--- src/rtl/logic_pipe_unit.sv ---
// logic_pipe_unit
// Pipelined two-operand bitwise logic unit with an optional accumulate mode
// and a DEPTH-entry output FIFO.
//
// Ports
//   clk        rising-edge clock
//   rst_n      asynchronous active-low reset
//   in_valid   input beat present
//   in_ready   unit can accept a beat (FIFO not full)
//   in0, in1   operands A and B (WIDTH bits)
//   op         0 AND, 1 OR, 2 XOR, 3 XNOR, 4 NAND, 5 NOR, 6 NOT in0, 7 pass in0
//   acc_en     beat belongs to an accumulate packet
//   in_last    final beat of an accumulate packet (ignored when acc_en=0)
//   out_valid  FIFO head valid
//   out_ready  consumer takes the head
//   out        result at FIFO head
//   out_count  number of beats folded into the head result
//
// Handshake: a transfer happens on a rising edge where valid && ready are both
// high. The producer side is gated only by FIFO occupancy, so in_ready never
// depends combinationally on out_ready; out/out_count come straight from the
// FIFO storage and stay stable while out_valid && !out_ready.
module logic_pipe_unit #(
  parameter int WIDTH = 8,
  parameter int DEPTH = 4,
  parameter int CNT_W = 8
) (
  input  logic             clk,
  input  logic             rst_n,
  input  logic             in_valid,
  output logic             in_ready,
  input  logic [WIDTH-1:0] in0,
  input  logic [WIDTH-1:0] in1,
  input  logic [2:0]       op,
  input  logic             acc_en,
  input  logic             in_last,
  output logic             out_valid,
  input  logic             out_ready,
  output logic [WIDTH-1:0] out,
  output logic [CNT_W-1:0] out_count
);

  localparam int AW = (DEPTH > 1) ? $clog2(DEPTH) : 1;

  typedef enum logic {S_IDLE = 1'b0, S_ACC = 1'b1} state_t;

  state_t           r_state, w_state_nxt;
  logic [WIDTH-1:0] r_acc, w_acc_nxt;
  logic [CNT_W-1:0] r_cnt, w_cnt_nxt;

  logic             w_accept;
  logic             w_pop;
  logic             w_push;
  logic [WIDTH-1:0] w_push_data;
  logic [CNT_W-1:0] w_push_cnt;
  logic [WIDTH-1:0] w_f;

  logic [WIDTH-1:0] r_mem_data [DEPTH];
  logic [CNT_W-1:0] r_mem_cnt  [DEPTH];
  logic [AW-1:0]    r_wr_ptr, r_rd_ptr;
  logic [AW:0]      r_count;

  function automatic logic [WIDTH-1:0] f_logic(input logic [2:0] f_op,
                                               input logic [WIDTH-1:0] a,
                                               input logic [WIDTH-1:0] b);
    logic [WIDTH-1:0] r;
    case (f_op)
      3'd0:    r = a & b;
      3'd1:    r = a | b;
      3'd2:    r = a ^ b;
      3'd3:    r = ~(a ^ b);
      3'd4:    r = ~(a & b);
      3'd5:    r = ~(a | b);
      3'd6:    r = ~a;
      default: r = a;
    endcase
    return r;
  endfunction

  assign in_ready  = (r_count != (AW+1)'(DEPTH));
  assign out_valid = (r_count != '0);
  assign out       = r_mem_data[r_rd_ptr];
  assign out_count = r_mem_cnt[r_rd_ptr];

  assign w_accept = in_valid && in_ready;
  assign w_pop    = out_valid && out_ready;

  // Inside an open packet the running accumulator replaces operand A.
  assign w_f = f_logic(op, (r_state == S_ACC) ? r_acc : in0, in1);

  always_ff @(posedge clk or negedge rst_n) begin
    if (!rst_n) begin
      r_state <= S_IDLE;
      r_acc   <= '0;
      r_cnt   <= '0;
    end else begin
      r_state <= w_state_nxt;
      r_acc   <= w_acc_nxt;
      r_cnt   <= w_cnt_nxt;
    end
  end

  always_comb begin
    w_state_nxt = r_state;
    w_acc_nxt   = r_acc;
    w_cnt_nxt   = r_cnt;
    w_push      = 1'b0;
    w_push_data = w_f;
    w_push_cnt  = CNT_W'(1);
    if (w_accept) begin
      if (!acc_en) begin
        // Single beat: emit it and abort any open packet without a result.
        w_push      = 1'b1;
        w_push_data = f_logic(op, in0, in1);
        w_push_cnt  = CNT_W'(1);
        w_state_nxt = S_IDLE;
        w_acc_nxt   = '0;
        w_cnt_nxt   = '0;
      end else begin
        case (r_state)
          S_IDLE: begin
            w_acc_nxt   = w_f;
            w_cnt_nxt   = CNT_W'(1);
            w_push      = in_last;
            w_push_cnt  = CNT_W'(1);
            w_state_nxt = in_last ? S_IDLE : S_ACC;
          end
          default: begin
            w_acc_nxt   = w_f;
            // Beat counter saturates rather than wrapping.
            w_cnt_nxt   = (r_cnt == '1) ? r_cnt : r_cnt + CNT_W'(1);
            w_push      = in_last;
            w_push_cnt  = w_cnt_nxt;
            w_state_nxt = in_last ? S_IDLE : S_ACC;
          end
        endcase
      end
    end
  end

  always_ff @(posedge clk or negedge rst_n) begin
    if (!rst_n) begin
      for (int i = 0; i < DEPTH; i++) begin
        r_mem_data[i] <= '0;
        r_mem_cnt[i]  <= '0;
      end
      r_wr_ptr <= '0;
      r_rd_ptr <= '0;
      r_count  <= '0;
    end else begin
      if (w_push) begin
        r_mem_data[r_wr_ptr] <= w_push_data;
        r_mem_cnt[r_wr_ptr]  <= w_push_cnt;
        r_wr_ptr             <= r_wr_ptr + AW'(1);
      end
      if (w_pop) begin
        r_rd_ptr <= r_rd_ptr + AW'(1);
      end
      case ({w_push, w_pop})
        2'b10:   r_count <= r_count + (AW+1)'(1);
        2'b01:   r_count <= r_count - (AW+1)'(1);
        default: r_count <= r_count;
      endcase
    end
  end

endmodule

--- config.mk ---
export PLATFORM = ihp-sg13g2
export DESIGN_NAME = logic_pipe_unit
export DESIGN_NICKNAME = d
export VERILOG_FILES = /design/src/rtl/logic_pipe_unit.sv
export SDC_FILE = /design/constraint.sdc
export NUM_CORES = 1
export LEC_CHECK = 0
export BUFFER_PORTS_ARGS = -buffer_cell sg13g2_buf_2
export CAP_MARGIN = 5
export CORE_MARGIN = 18
export CORE_UTILIZATION = 30
export CTS_CLUSTER_DIAMETER = 200
export DETAILED_ROUTE_END_ITERATION = 12
export PLACE_DENSITY_LB_ADDON = 0.3
export SLEW_MARGIN = 40
export SYNTH_ARGS = -nofsm -noshare
export SYNTH_HDL_FRONTEND = slang
export SYNTH_SLANG_ARGS = --single-unit
--- constraint.sdc ---
create_clock -name clk -period 3.8 [get_ports clk]
set_clock_uncertainty 0.2 [all_clocks]
set_input_delay 0.38 -clock clk [delete_from_list [all_inputs] [get_ports clk]]
set_output_delay 0.38 -clock clk [all_outputs]
set_load 0.05 [all_outputs]
==> results of run 1 <==
[synthesized netlist by cell type, drive strengths merged]
master  number
dfrbpq      88
or2         11
nand2b       5
a221oi      48
and2        33
o21ai       17
xnor2       18
nor2        32
nor2b       14
nor4         3
inv         14
nand4        5
nand3       24
buf         62
mux4        16
and4         2
or4          2
nand2       21
nand3b       4
a21o        51
and3         3
mux2        52
nor3        27
xor2         4
a21oi       49
[where the power goes]
part | switching [mW] | internal [mW]
combinational | 0.563 | 0.522
sequential | 0.107 | 1.59
clock | 0.301 | 0.636
[cells by family (layout without fill, tap and decap cells)]
logic type                after synthesis  after routing
and+or+nand+nor                       186            186
AOI/OAI and AO/OA                     165            165
DFF                                    88             88
buffers and inverters                  76            140
muxes                                  68             68
xor gates and xnor gates               22             22
[worst paths after layout]
| kind | startpoint | cells past startpoint | slack (ps) | endpoint |
|---|---|---|---|---|
| min in group clk | r_acc[6]$_DFFE_PN0P_ | 2 | 80 | r_acc[6]$_DFFE_PN0P_ |
| worst max-delay path | r_rd_ptr[0]$_DFFE_PN0P_ | 3 | 1730 | out[0] |
| worst max register to register | r_count[0]$_DFFE_PN0P_ | 5 | 1800 | r_mem_cnt[15]$_DFFE_PN0P_ |
| worst min-delay path | rst_n | 1 | 60 | r_mem_cnt[24]$_DFFE_PN0P_ |
| worst min register to register | r_acc[6]$_DFFE_PN0P_ | 2 | 80 | r_acc[6]$_DFFE_PN0P_ |
| max in group asynchronous | rst_n | 5 | 2380 | r_mem_cnt[10]$_DFFE_PN0P_ |
[metrics by stage]
stage | instances | utilization
after floorplan | 605 | -
after global placement | 644 | 0.309
after detailed placement | 644 | 0.309
after CTS | 669 | 0.331
after global routing | 669 | 0.331
final | 669 | 0.331
[worst max-delay path: cells and delay by family, from the launching register on]
family | cells | cell delay (ps)
mux | 1 | 360
buf+inv | 2 | 570
flops | 1 | 250
[cell type report]
type | count | area share
clock buffers | 17 | 0.0652
clock inverters | 8 | 0.00379
inverters | 14 | 0.00710
multi-input cells | 441 | 0.478
flip-flops and latches | 88 | 0.375
repair buffers | 101 | 0.0704
[metal layers]
layer / vias to the layer above / track usage / wire, um
Metal1: 2428 / - / -
Metal2: 2280 / 0.147 / 11600
Metal5: - / 0 / 22
Metal3: 116 / 0.0895 / 9230
Metal4: 4 / 0.00148 / 584
[sequential cells by signal, indices dropped and copies added, names as in the netlist]
register and count:
r_mem_cnt 32, r_acc 8, r_rd_ptr 2, r_mem_data 32, r_wr_ptr 2, r_state 1
r_cnt 8, r_count 3
==> results.py, run 1 <==
metrics = {
    "cts": {
        "clk_pin_slew_ps": 30,
        "clock-root-buffer": "buf_8",
        "cts_made_buffers": 17,
        "cts_tree": "built",
        "max-clock-path-buffers": 2,
        "ctsResizeCount": 0,
        "hold_buffers": 0,
        "htreeDepth": 4,
        "cts.sinks": 88,
        "cts_setup_buffers": 0,
        "clk_latency_ps": 300,
    },
    "synth": {
        "syn_avg_cell_area_um2": 17.5,
        "yosysUniqueCellTypes": 33,
        "synth_comb_area_leader": "compound AO/OA/AOI/OAI gates",
        "syn-cell-area_um2": 10600,
        "synth_xor_area_frac": 0.0302,
        "synth_top_area_share": 0.408,
        "yosysWarnings": 1,
        "synth_simple_gate_area_frac": 0.158,
        "yosysTopAreaCell": "dfrbpq_1",
        "synth-compound-area-share": 0.184,
        "synth_fp_nets": 630,
        "ys_seq_area_frac": 0.408,
        "netlist_instances": 605,
        "synth_mux_area_frac": 0.148,
        "ys_seq_elements": 88,
        "synthTopCellsByArea": "dfrbpq_1 (41%), mux2_1 (7.9%), a221oi_1 (6.6%)",
    },
    "timing": {
        "drv_fanout": 1,
        "min_period_ps": 2070,
        "finalCritPeriodShare": 0.544,
        "hold_viol": 0,
        "fmax_mhz": 483,
        "rsz0062_at_grt": "no",
        "max-slew-margin-rel": 0.809,
        "setup-violations-final": 0,
        "final.setup.worst_slack_ps": 1730,
        "setup_tns_ps": 0,
        "holdWs_ps": 63.2,
        "worst_pin_slew_ps": 478,
        "finalMaxSlewViolations": 0,
    },
    "global_routing": {
        "overflow": 0,
        "grt_pass1_wl_mm": 34.0,
        "grt_pass1_vias": 4947,
        "antenna_found_initial": 0,
        "grt_max_degree": 17,
        "grt_usage": 0.0579,
    },
    "worst_setup_path": {
        "critical_path.slowest_cell": "buf_1",
        "path_max_fanout": 8,
        "slowest_delay_ps": 420,
        "crit_type": "reg2out",
        "crit_required_ps": 3220,
        "crit_chain": "buf_1 -> mux4_1 -> buf_2",
        "crit_path_end_kind": "output port",
        "arrival_ps": 1490,
        "crit_path_start_kind": "flip-flop",
    },
    "cells_and_area": {
        "num-nets-final": 688,
        "final_common_cell": "dfrbpq_1",
        "fill_cells": 2239,
        "seqCellArea_um2": 4310,
        "stdcell_area_um2": 11500,
        "area_growth_pct": 8.81,
        "antenna-diode-count": 0,
        "drive_above_1_share": 0.106,
        "multi_input_area_um2": 5500,
        "final_cell_mix": "dfrbpq_1 (88), buf_1 (59), a21o_1 (51), a21oi_1 (49), a221oi_1 (48)",
    },
    "outcome": {
        "outcome": "finished, violations left",
        "violations": "max-fanout violations",
    },
    "detailed_routing": {
        "vias": 4828,
        "vias_per_cell": 7.22,
        "ant_nets": 0,
        "drtIter0Drc": 354,
        "avgRoutedWirePerCell_um": 32.0,
        "drt_first_pass_iters": 4,
        "route.detailed.drc": 0,
        "wl_mm": 21.4,
    },
    "power_and_ir_drop": {
        "totalPowerFinal_mw": 3.72,
        "p_leak_nw": 1510,
        "cellPowerDensity_nw_per_um2": 324,
        "vdd.ir_drop.worst_mv": 4.68,
    },
    "placement": {
        "portBuffers": 42,
        "place.gp.congestion": 0.479,
        "pre_cts_slack_ps": 1600,
        "placed_cell_area_um2": 10700,
        "dpl.hpwl_mm": 16.6,
    },
    "min_path": {
        "hp-class": "in2async",
    },
    "floorplanning": {
        "dieWidth_um": 224,
        "die-height_um": 224,
        "coreArea_um2": 34700,
        "tap-cell-count": 0,
        "rows": 49,
        "initial_core_util": 0.305,
        "num_io_pins": 43,
        "dieArea_um2": 50000,
    },
    "flow_run": {
        "maxCapViolCount": 0,
    },
}
Note: power is estimated with default switching activity, not from simulation.
==> run 2, diff against run 1 <==
Clock period 3.8 ns to 1.8 ns, I/O delays scaled along.
==> run 2 against run 1 <==
The run still ends with max-fanout violations unresolved. Core utilization up 0.86 points. Combinational power grew 120%. Via count grew 0.52%. Flip-flop and latch count unchanged. Final cell count is 3.3% higher. Total power is 110% higher. Worst hold slack gained 20 ps. Clock power rose by 110%. Worst setup slack lost 1600 ps. First-iteration DRC count shrank 27%.
==> results.py, run 2 (same netlist as run 1, synthesis figures left out) <==
metrics = {
    "detailed_routing": {
        "vias_per_cell": 7.02,
        "drtIter0Drc": 259,
        "vias": 4853,
        "wl_metal4_um": 568,
        "wl_metal2_mm": 11.7,
        "wl_mm": 21.7,
        "avgRoutedWirePerCell_um": 31.4,
        "route.detailed.drc": 0,
        "dr_wl_metal3_mm": 9.38,
        "drt_first_pass_iters": 4,
        "ant_nets": 0,
    },
    "worst_setup_path": {
        "critPathTopFamily": "buffers and inverters",
        "critical_path_buf_inv_count": 3,
        "crit_required_ps": 1770,
        "crit_start": "acc_en",
        "path_max_fanout": 8,
        "crit_type": "in2reg",
        "crit_path_end_kind": "flip-flop",
        "crit_path_start_kind": "primary input",
        "critical_path.slowest_cell": "dlygate4sd3_1",
        "slowest_delay_ps": 360,
        "crit_chain": "dlygate4sd3_1 -> buf_2 -> nand2b_1 -> a21o_1 -> buf_4 -> nor3_1 -> a221oi_1 -> a21o_1",
        "arrival_ps": 1670,
        "crit_top_cell": "a21o_1",
        "timing.rr.start": "r_state$_DFFE_PN0P_",
    },
    "cells_and_area": {
        "drive_above_1_share": 0.127,
        "final_cell_mix": "dfrbpq_1 (88), buf_1 (61), a21o_1 (51), buf_2 (50), a21oi_1 (49)",
        "final_common_cell": "dfrbpq_1",
        "fill_cells": 2213,
        "antenna-diode-count": 0,
        "area_growth_pct": 11.6,
        "largest_registers": "r_mem_cnt x32, r_mem_data x32",
        "final_cell_count_no_fill": 691,
        "num-nets-final": 710,
        "multi_input_area_um2": 5500,
        "seqCellArea_um2": 4310,
    },
    "placement": {
        "dpl.hpwl_mm": 16.9,
        "portBuffers": 42,
        "dp.cells": 661,
        "place.gp.congestion": 0.477,
    },
    "power_and_ir_drop": {
        "cellPowerDensity_nw_per_um2": 672,
        "p_leak_nw": 1500,
        "vdd.ir_drop.worst_mv": 9.92,
    },
    "global_routing": {
        "antenna_found_initial": 0,
        "overflow": 0,
        "grt_pass1_wl_mm": 34.4,
        "grt_max_degree": 17,
        "grt_usage": 0.0580,
        "grt_pass1_vias": 4958,
    },
    "min_path": {
        "hp-class": "reg2reg",
        "min_from": "r_mem_cnt[8]$_DFFE_PN0P_",
    },
    "timing": {
        "worst_pin_slew_ps": 325,
        "finalCritPeriodShare": 0.939,
        "fmax_mhz": 592,
        "drv_fanout": 1,
        "max-slew-margin-rel": 0.870,
        "hold_viol": 0,
        "rsz0062_at_grt": "yes",
        "finalMaxSlewViolations": 0,
        "setup-violations-final": 0,
        "min_period_ps": 1690,
        "setup_tns_ps": 0,
    },
    "cts": {
        "htreeDepth": 4,
        "cts_made_buffers": 17,
        "clk_pin_slew_ps": 30,
        "clock-root-buffer": "buf_8",
        "max-clock-path-buffers": 2,
        "clk_latency_ps": 300,
        "cts_tree": "built",
        "cts.sinks": 88,
    },
    "floorplanning": {
        "die-height_um": 224,
        "num_io_pins": 43,
        "rows": 49,
        "dieArea_um2": 50000,
        "tap-cell-count": 0,
        "dieWidth_um": 224,
        "initial_core_util": 0.305,
        "coreArea_um2": 34700,
    },
    "outcome": {
        "violations": "max-fanout violations",
        "outcome": "finished, violations left",
    },
    "flow_run": {
        "maxCapViolCount": 0,
    },
}
-- run 2: cell types whose count changed in the layout (fill, tap and decap cells not counted), sizes merged --
cell / change
buf: +18
dlygate4sd3: +4
-- run 2: final cells by class --
cell class / count / area share
Multi-Input combinational cell: 441 / 0.466
Sequential cell: 88 / 0.366
Timing Repair Buffer: 123 / 0.0937
Clock buffer: 17 / 0.0636
Inverter: 14 / 0.00693
Clock inverter: 8 / 0.00369
-- run 2: worst paths after layout --
kind / cells after the start / slack, ps / to
max: 8 / 110 / r_mem_data[20]$_DFFE_PN0P_
max in group asynchronous: 4 / 570 / r_mem_data[27]$_DFFE_PN0P_
min reg2reg: 2 / 80 / r_mem_cnt[8]$_DFFE_PN0P_
min: 2 / 80 / r_mem_cnt[8]$_DFFE_PN0P_
max reg2reg: 7 / 120 / r_mem_data[14]$_DFFE_PN0P_
min in group asynchronous: 2 / 270 / r_mem_cnt[0]$_DFFE_PN0P_
-- run 2: per-layer routing --
metal,track usage,share of wire,vias up
Metal4,0.00191,0.026,0
Metal1,-,-,2473
Metal2,0.148,0.54,2269
Metal5,0,0,-
Metal3,0.0892,0.43,111
-- run 2: worst reg2reg max path, stage by stage (launching register included) --
cell	delay, ps
dfrbpq_1	210
buf_8	110
buf_1	120
mux2_2	250
mux2_1	150
nor4_1	200
nor4_2	130
a221oi_1	160
-- run 2: repair_timing --
item | 4_1_cts | 5_1_grt
endpoints found under the hold margin | 7 | 0
setup endpoints to repair | 0 | 5
hold buffers | 4 | 0
setup buffers | 0 | 1
resized for setup | 0 | 1
-- run 2: report_power, final --
part           switching (mW)  internal (mW)
logic                    1.22           1.15
clock network           0.639           1.34
registers               0.212           3.36
total                    2.08           5.85
-- run 2: per-stage QoR --
step           hold WS (ps)  setup WS [ps]   util  cell area [um2]  power (mW)
3_3_place_gp           75.8            140  0.315            10900        5.91
5_1_grt                86.5          -10.9  0.340            11800        8.25
3_5_place_dp           77.2           92.6  0.315            10900        5.97
2_1_floorplan          62.2            294      -            10600        5.43
6_report               83.6            110  0.340            11800        7.92
4_1_cts                65.5           91.4  0.340            11800        7.98
==> run 3, diff against run 2 <==
Settings changed: RECOVER_POWER set to 25.
==> run 3 against run 2 <==
The run still ends with max-fanout violations unresolved. Largest power group unchanged. Sequential share of layout area hardly changed. Non-clock buffer count unchanged. Combinational power about the same. Global-route usage did not move. Critical path type unchanged. Flip-flop and latch count is the same. Count of clock-buffer cells in the layout unchanged. Final area about the same. Critical path depth is the same. Worst setup slack barely moved. Critical endpoint unchanged. Sequential power hardly changed.
==> results.py, run 3 (same netlist as run 1, synthesis figures left out) <==
metrics = {
    "outcome": {
        "outcome": "finished, violations left",
        "violations": "max-fanout violations",
    },
    "cells_and_area": {
        "final_common_cell": "dfrbpq_1",
        "drive_above_1_share": 0.126,
        "antenna-diode-count": 0,
        "final_cell_mix": "dfrbpq_1 (88), buf_1 (62), a21o_1 (51), a21oi_1 (49), buf_2 (49)",
        "utilization": 0.340,
        "multi_input_area_um2": 5500,
        "num-nets-final": 710,
        "final_cell_count_no_fill": 691,
        "largest_registers": "r_mem_cnt x32, r_mem_data x32",
        "seqCellArea_um2": 4310,
        "area_growth_pct": 11.6,
        "fill_cells": 2214,
    },
    "detailed_routing": {
        "wl_metal2_mm": 11.7,
        "wl_metal4_um": 550,
        "drtIter0Drc": 259,
        "vias": 4854,
        "dr_wl_metal3_mm": 9.38,
        "wl_mm": 21.7,
        "route.detailed.drc": 0,
        "drt_first_pass_iters": 4,
        "avgRoutedWirePerCell_um": 31.3,
        "top_layer_used": "Metal4",
        "vias_per_cell": 7.02,
        "ant_nets": 0,
    },
    "placement": {
        "portBuffers": 42,
        "place.gp.congestion": 0.477,
        "dpl.hpwl_mm": 16.9,
        "dp.cells": 661,
        "pre_cts_slack_ps": 92.6,
    },
    "power_and_ir_drop": {
        "sequentialPowerShare": 0.450,
        "switching_share": 0.262,
        "internal_power_mw": 5.85,
        "comb_power_share": 0.300,
        "cellPowerDensity_nw_per_um2": 672,
        "power.share.clock": 0.250,
        "p_sw_mw": 2.08,
        "p_leak_nw": 1500,
        "totalPowerFinal_mw": 7.92,
        "vdd.ir_drop.worst_mv": 9.92,
    },
    "worst_setup_path": {
        "crit_start": "acc_en",
        "r2r_slack_ps": 120,
        "crit_type": "in2reg",
        "ff2ff_path_depth": 7,
        "crit_required_ps": 1770,
        "crit_path_end_kind": "flip-flop",
        "crit_path_start_kind": "primary input",
        "critPathCapture": "r_mem_data[20]$_DFFE_PN0P_",
        "timing.rr.end": "r_mem_data[14]$_DFFE_PN0P_",
        "arrival_ps": 1670,
        "timing.rr.start": "r_state$_DFFE_PN0P_",
        "path_max_fanout": 8,
    },
    "floorplanning": {
        "coreArea_um2": 34700,
        "tap-cell-count": 0,
        "dieArea_um2": 50000,
        "die-height_um": 224,
        "num_io_pins": 43,
        "rows": 49,
        "dieWidth_um": 224,
        "initial_core_util": 0.305,
    },
    "timing": {
        "fmax_mhz": 592,
        "setup_tns_ps": 0,
        "min_period_ps": 1690,
        "setup-violations-final": 0,
        "final.setup.worst_slack_ps": 110,
        "max-slew-margin-rel": 0.870,
        "finalCritPeriodShare": 0.939,
        "finalMaxSlewViolations": 0,
        "worst_pin_slew_ps": 325,
        "drv_fanout": 1,
        "hold_viol": 0,
        "rsz0062_at_grt": "yes",
    },
    "global_routing": {
        "grt_max_degree": 17,
        "grt_usage": 0.0580,
        "antenna_found_initial": 0,
        "grt_pass1_vias": 4958,
        "overflow": 0,
        "grt_pass1_wl_mm": 34.4,
    },
    "cts": {
        "cts.sinks": 88,
        "max-clock-path-buffers": 2,
        "cts_tree": "built",
        "cts_made_buffers": 17,
        "clock-root-buffer": "buf_8",
        "clk_latency_ps": 300,
        "clk_pin_slew_ps": 30,
        "htreeDepth": 4,
    },
    "flow_run": {
        "maxCapViolCount": 0,
    },
    "min_path": {
        "hp-class": "reg2reg",
    },
}
run 3: cell types whose count changed in the layout (fill, tap and decap cells not counted):
cell | before | now
buf_1 | 61 | 62
buf_2 | 50 | 49
run 3: metal layers:
layer / global-route usage / vias to the layer above
Metal5: 0 / -
Metal4: 0.00191 / 0
Metal3: 0.0892 / 107
Metal2: 0.148 / 2274
Metal1: - / 2473
run 3: worst min path at each step:
stage                         startpoint  slack [ps]  cells after the start                   endpoint
3_3_place_gp   r_mem_cnt[24]$_DFFE_PN0P_          80                      2  r_mem_cnt[24]$_DFFE_PN0P_
6_report        r_mem_cnt[8]$_DFFE_PN0P_          80                      2   r_mem_cnt[8]$_DFFE_PN0P_
4_1_cts                           in0[6]          70                      4  r_mem_data[6]$_DFFE_PN0P_
5_1_grt                           in0[6]          90                      4  r_mem_data[6]$_DFFE_PN0P_
2_1_floorplan  r_mem_cnt[16]$_DFFE_PN0P_          60                      2  r_mem_cnt[16]$_DFFE_PN0P_
3_5_place_dp   r_mem_cnt[16]$_DFFE_PN0P_          80                      2  r_mem_cnt[16]$_DFFE_PN0P_
run 3: cell type report:
cell class                 count  area share
inverter                      14     0.00693
clock buffer                  17      0.0636
clock inverter                 8     0.00369
sequential                    88       0.366
timing repair buffer         123      0.0936
multi-input combinational    441       0.467
run 3: stage by stage:
step	hold WS [ps]	cell area [um2]
6_report	83.6	11800
5_1_grt	86.5	11800
4_1_cts	65.5	11800
3_5_place_dp	77.2	10900
3_3_place_gp	75.8	10900
2_1_floorplan	62.2	10600
run 3: power groups by stage:
stage,registers (mW),logic (mW),clock network [mW]
floorplan,3.49,1.94,0
finish,3.57,2.37,1.98
global route,3.61,2.56,2.08
detailed placement,3.59,2.39,0
CTS,3.57,2.41,2.01
global placement,3.57,2.34,0
run 3: timing repair:
item / 4_1_cts / 5_1_grt
setup buffers: 0 / 1
endpoints found under the setup margin: 0 / 5
gates resized for setup: 0 / 1
hold endpoints to repair: 7 / 0
hold buffers: 4 / 0
run 3: worst max-delay path: stages:
cell           delay, ps
dlygate4sd3_1        360
buf_2                 90
nand2b_1              90
a21o_1               230
buf_4                150
nor3_1               250
a221oi_1             180
a21o_1               150
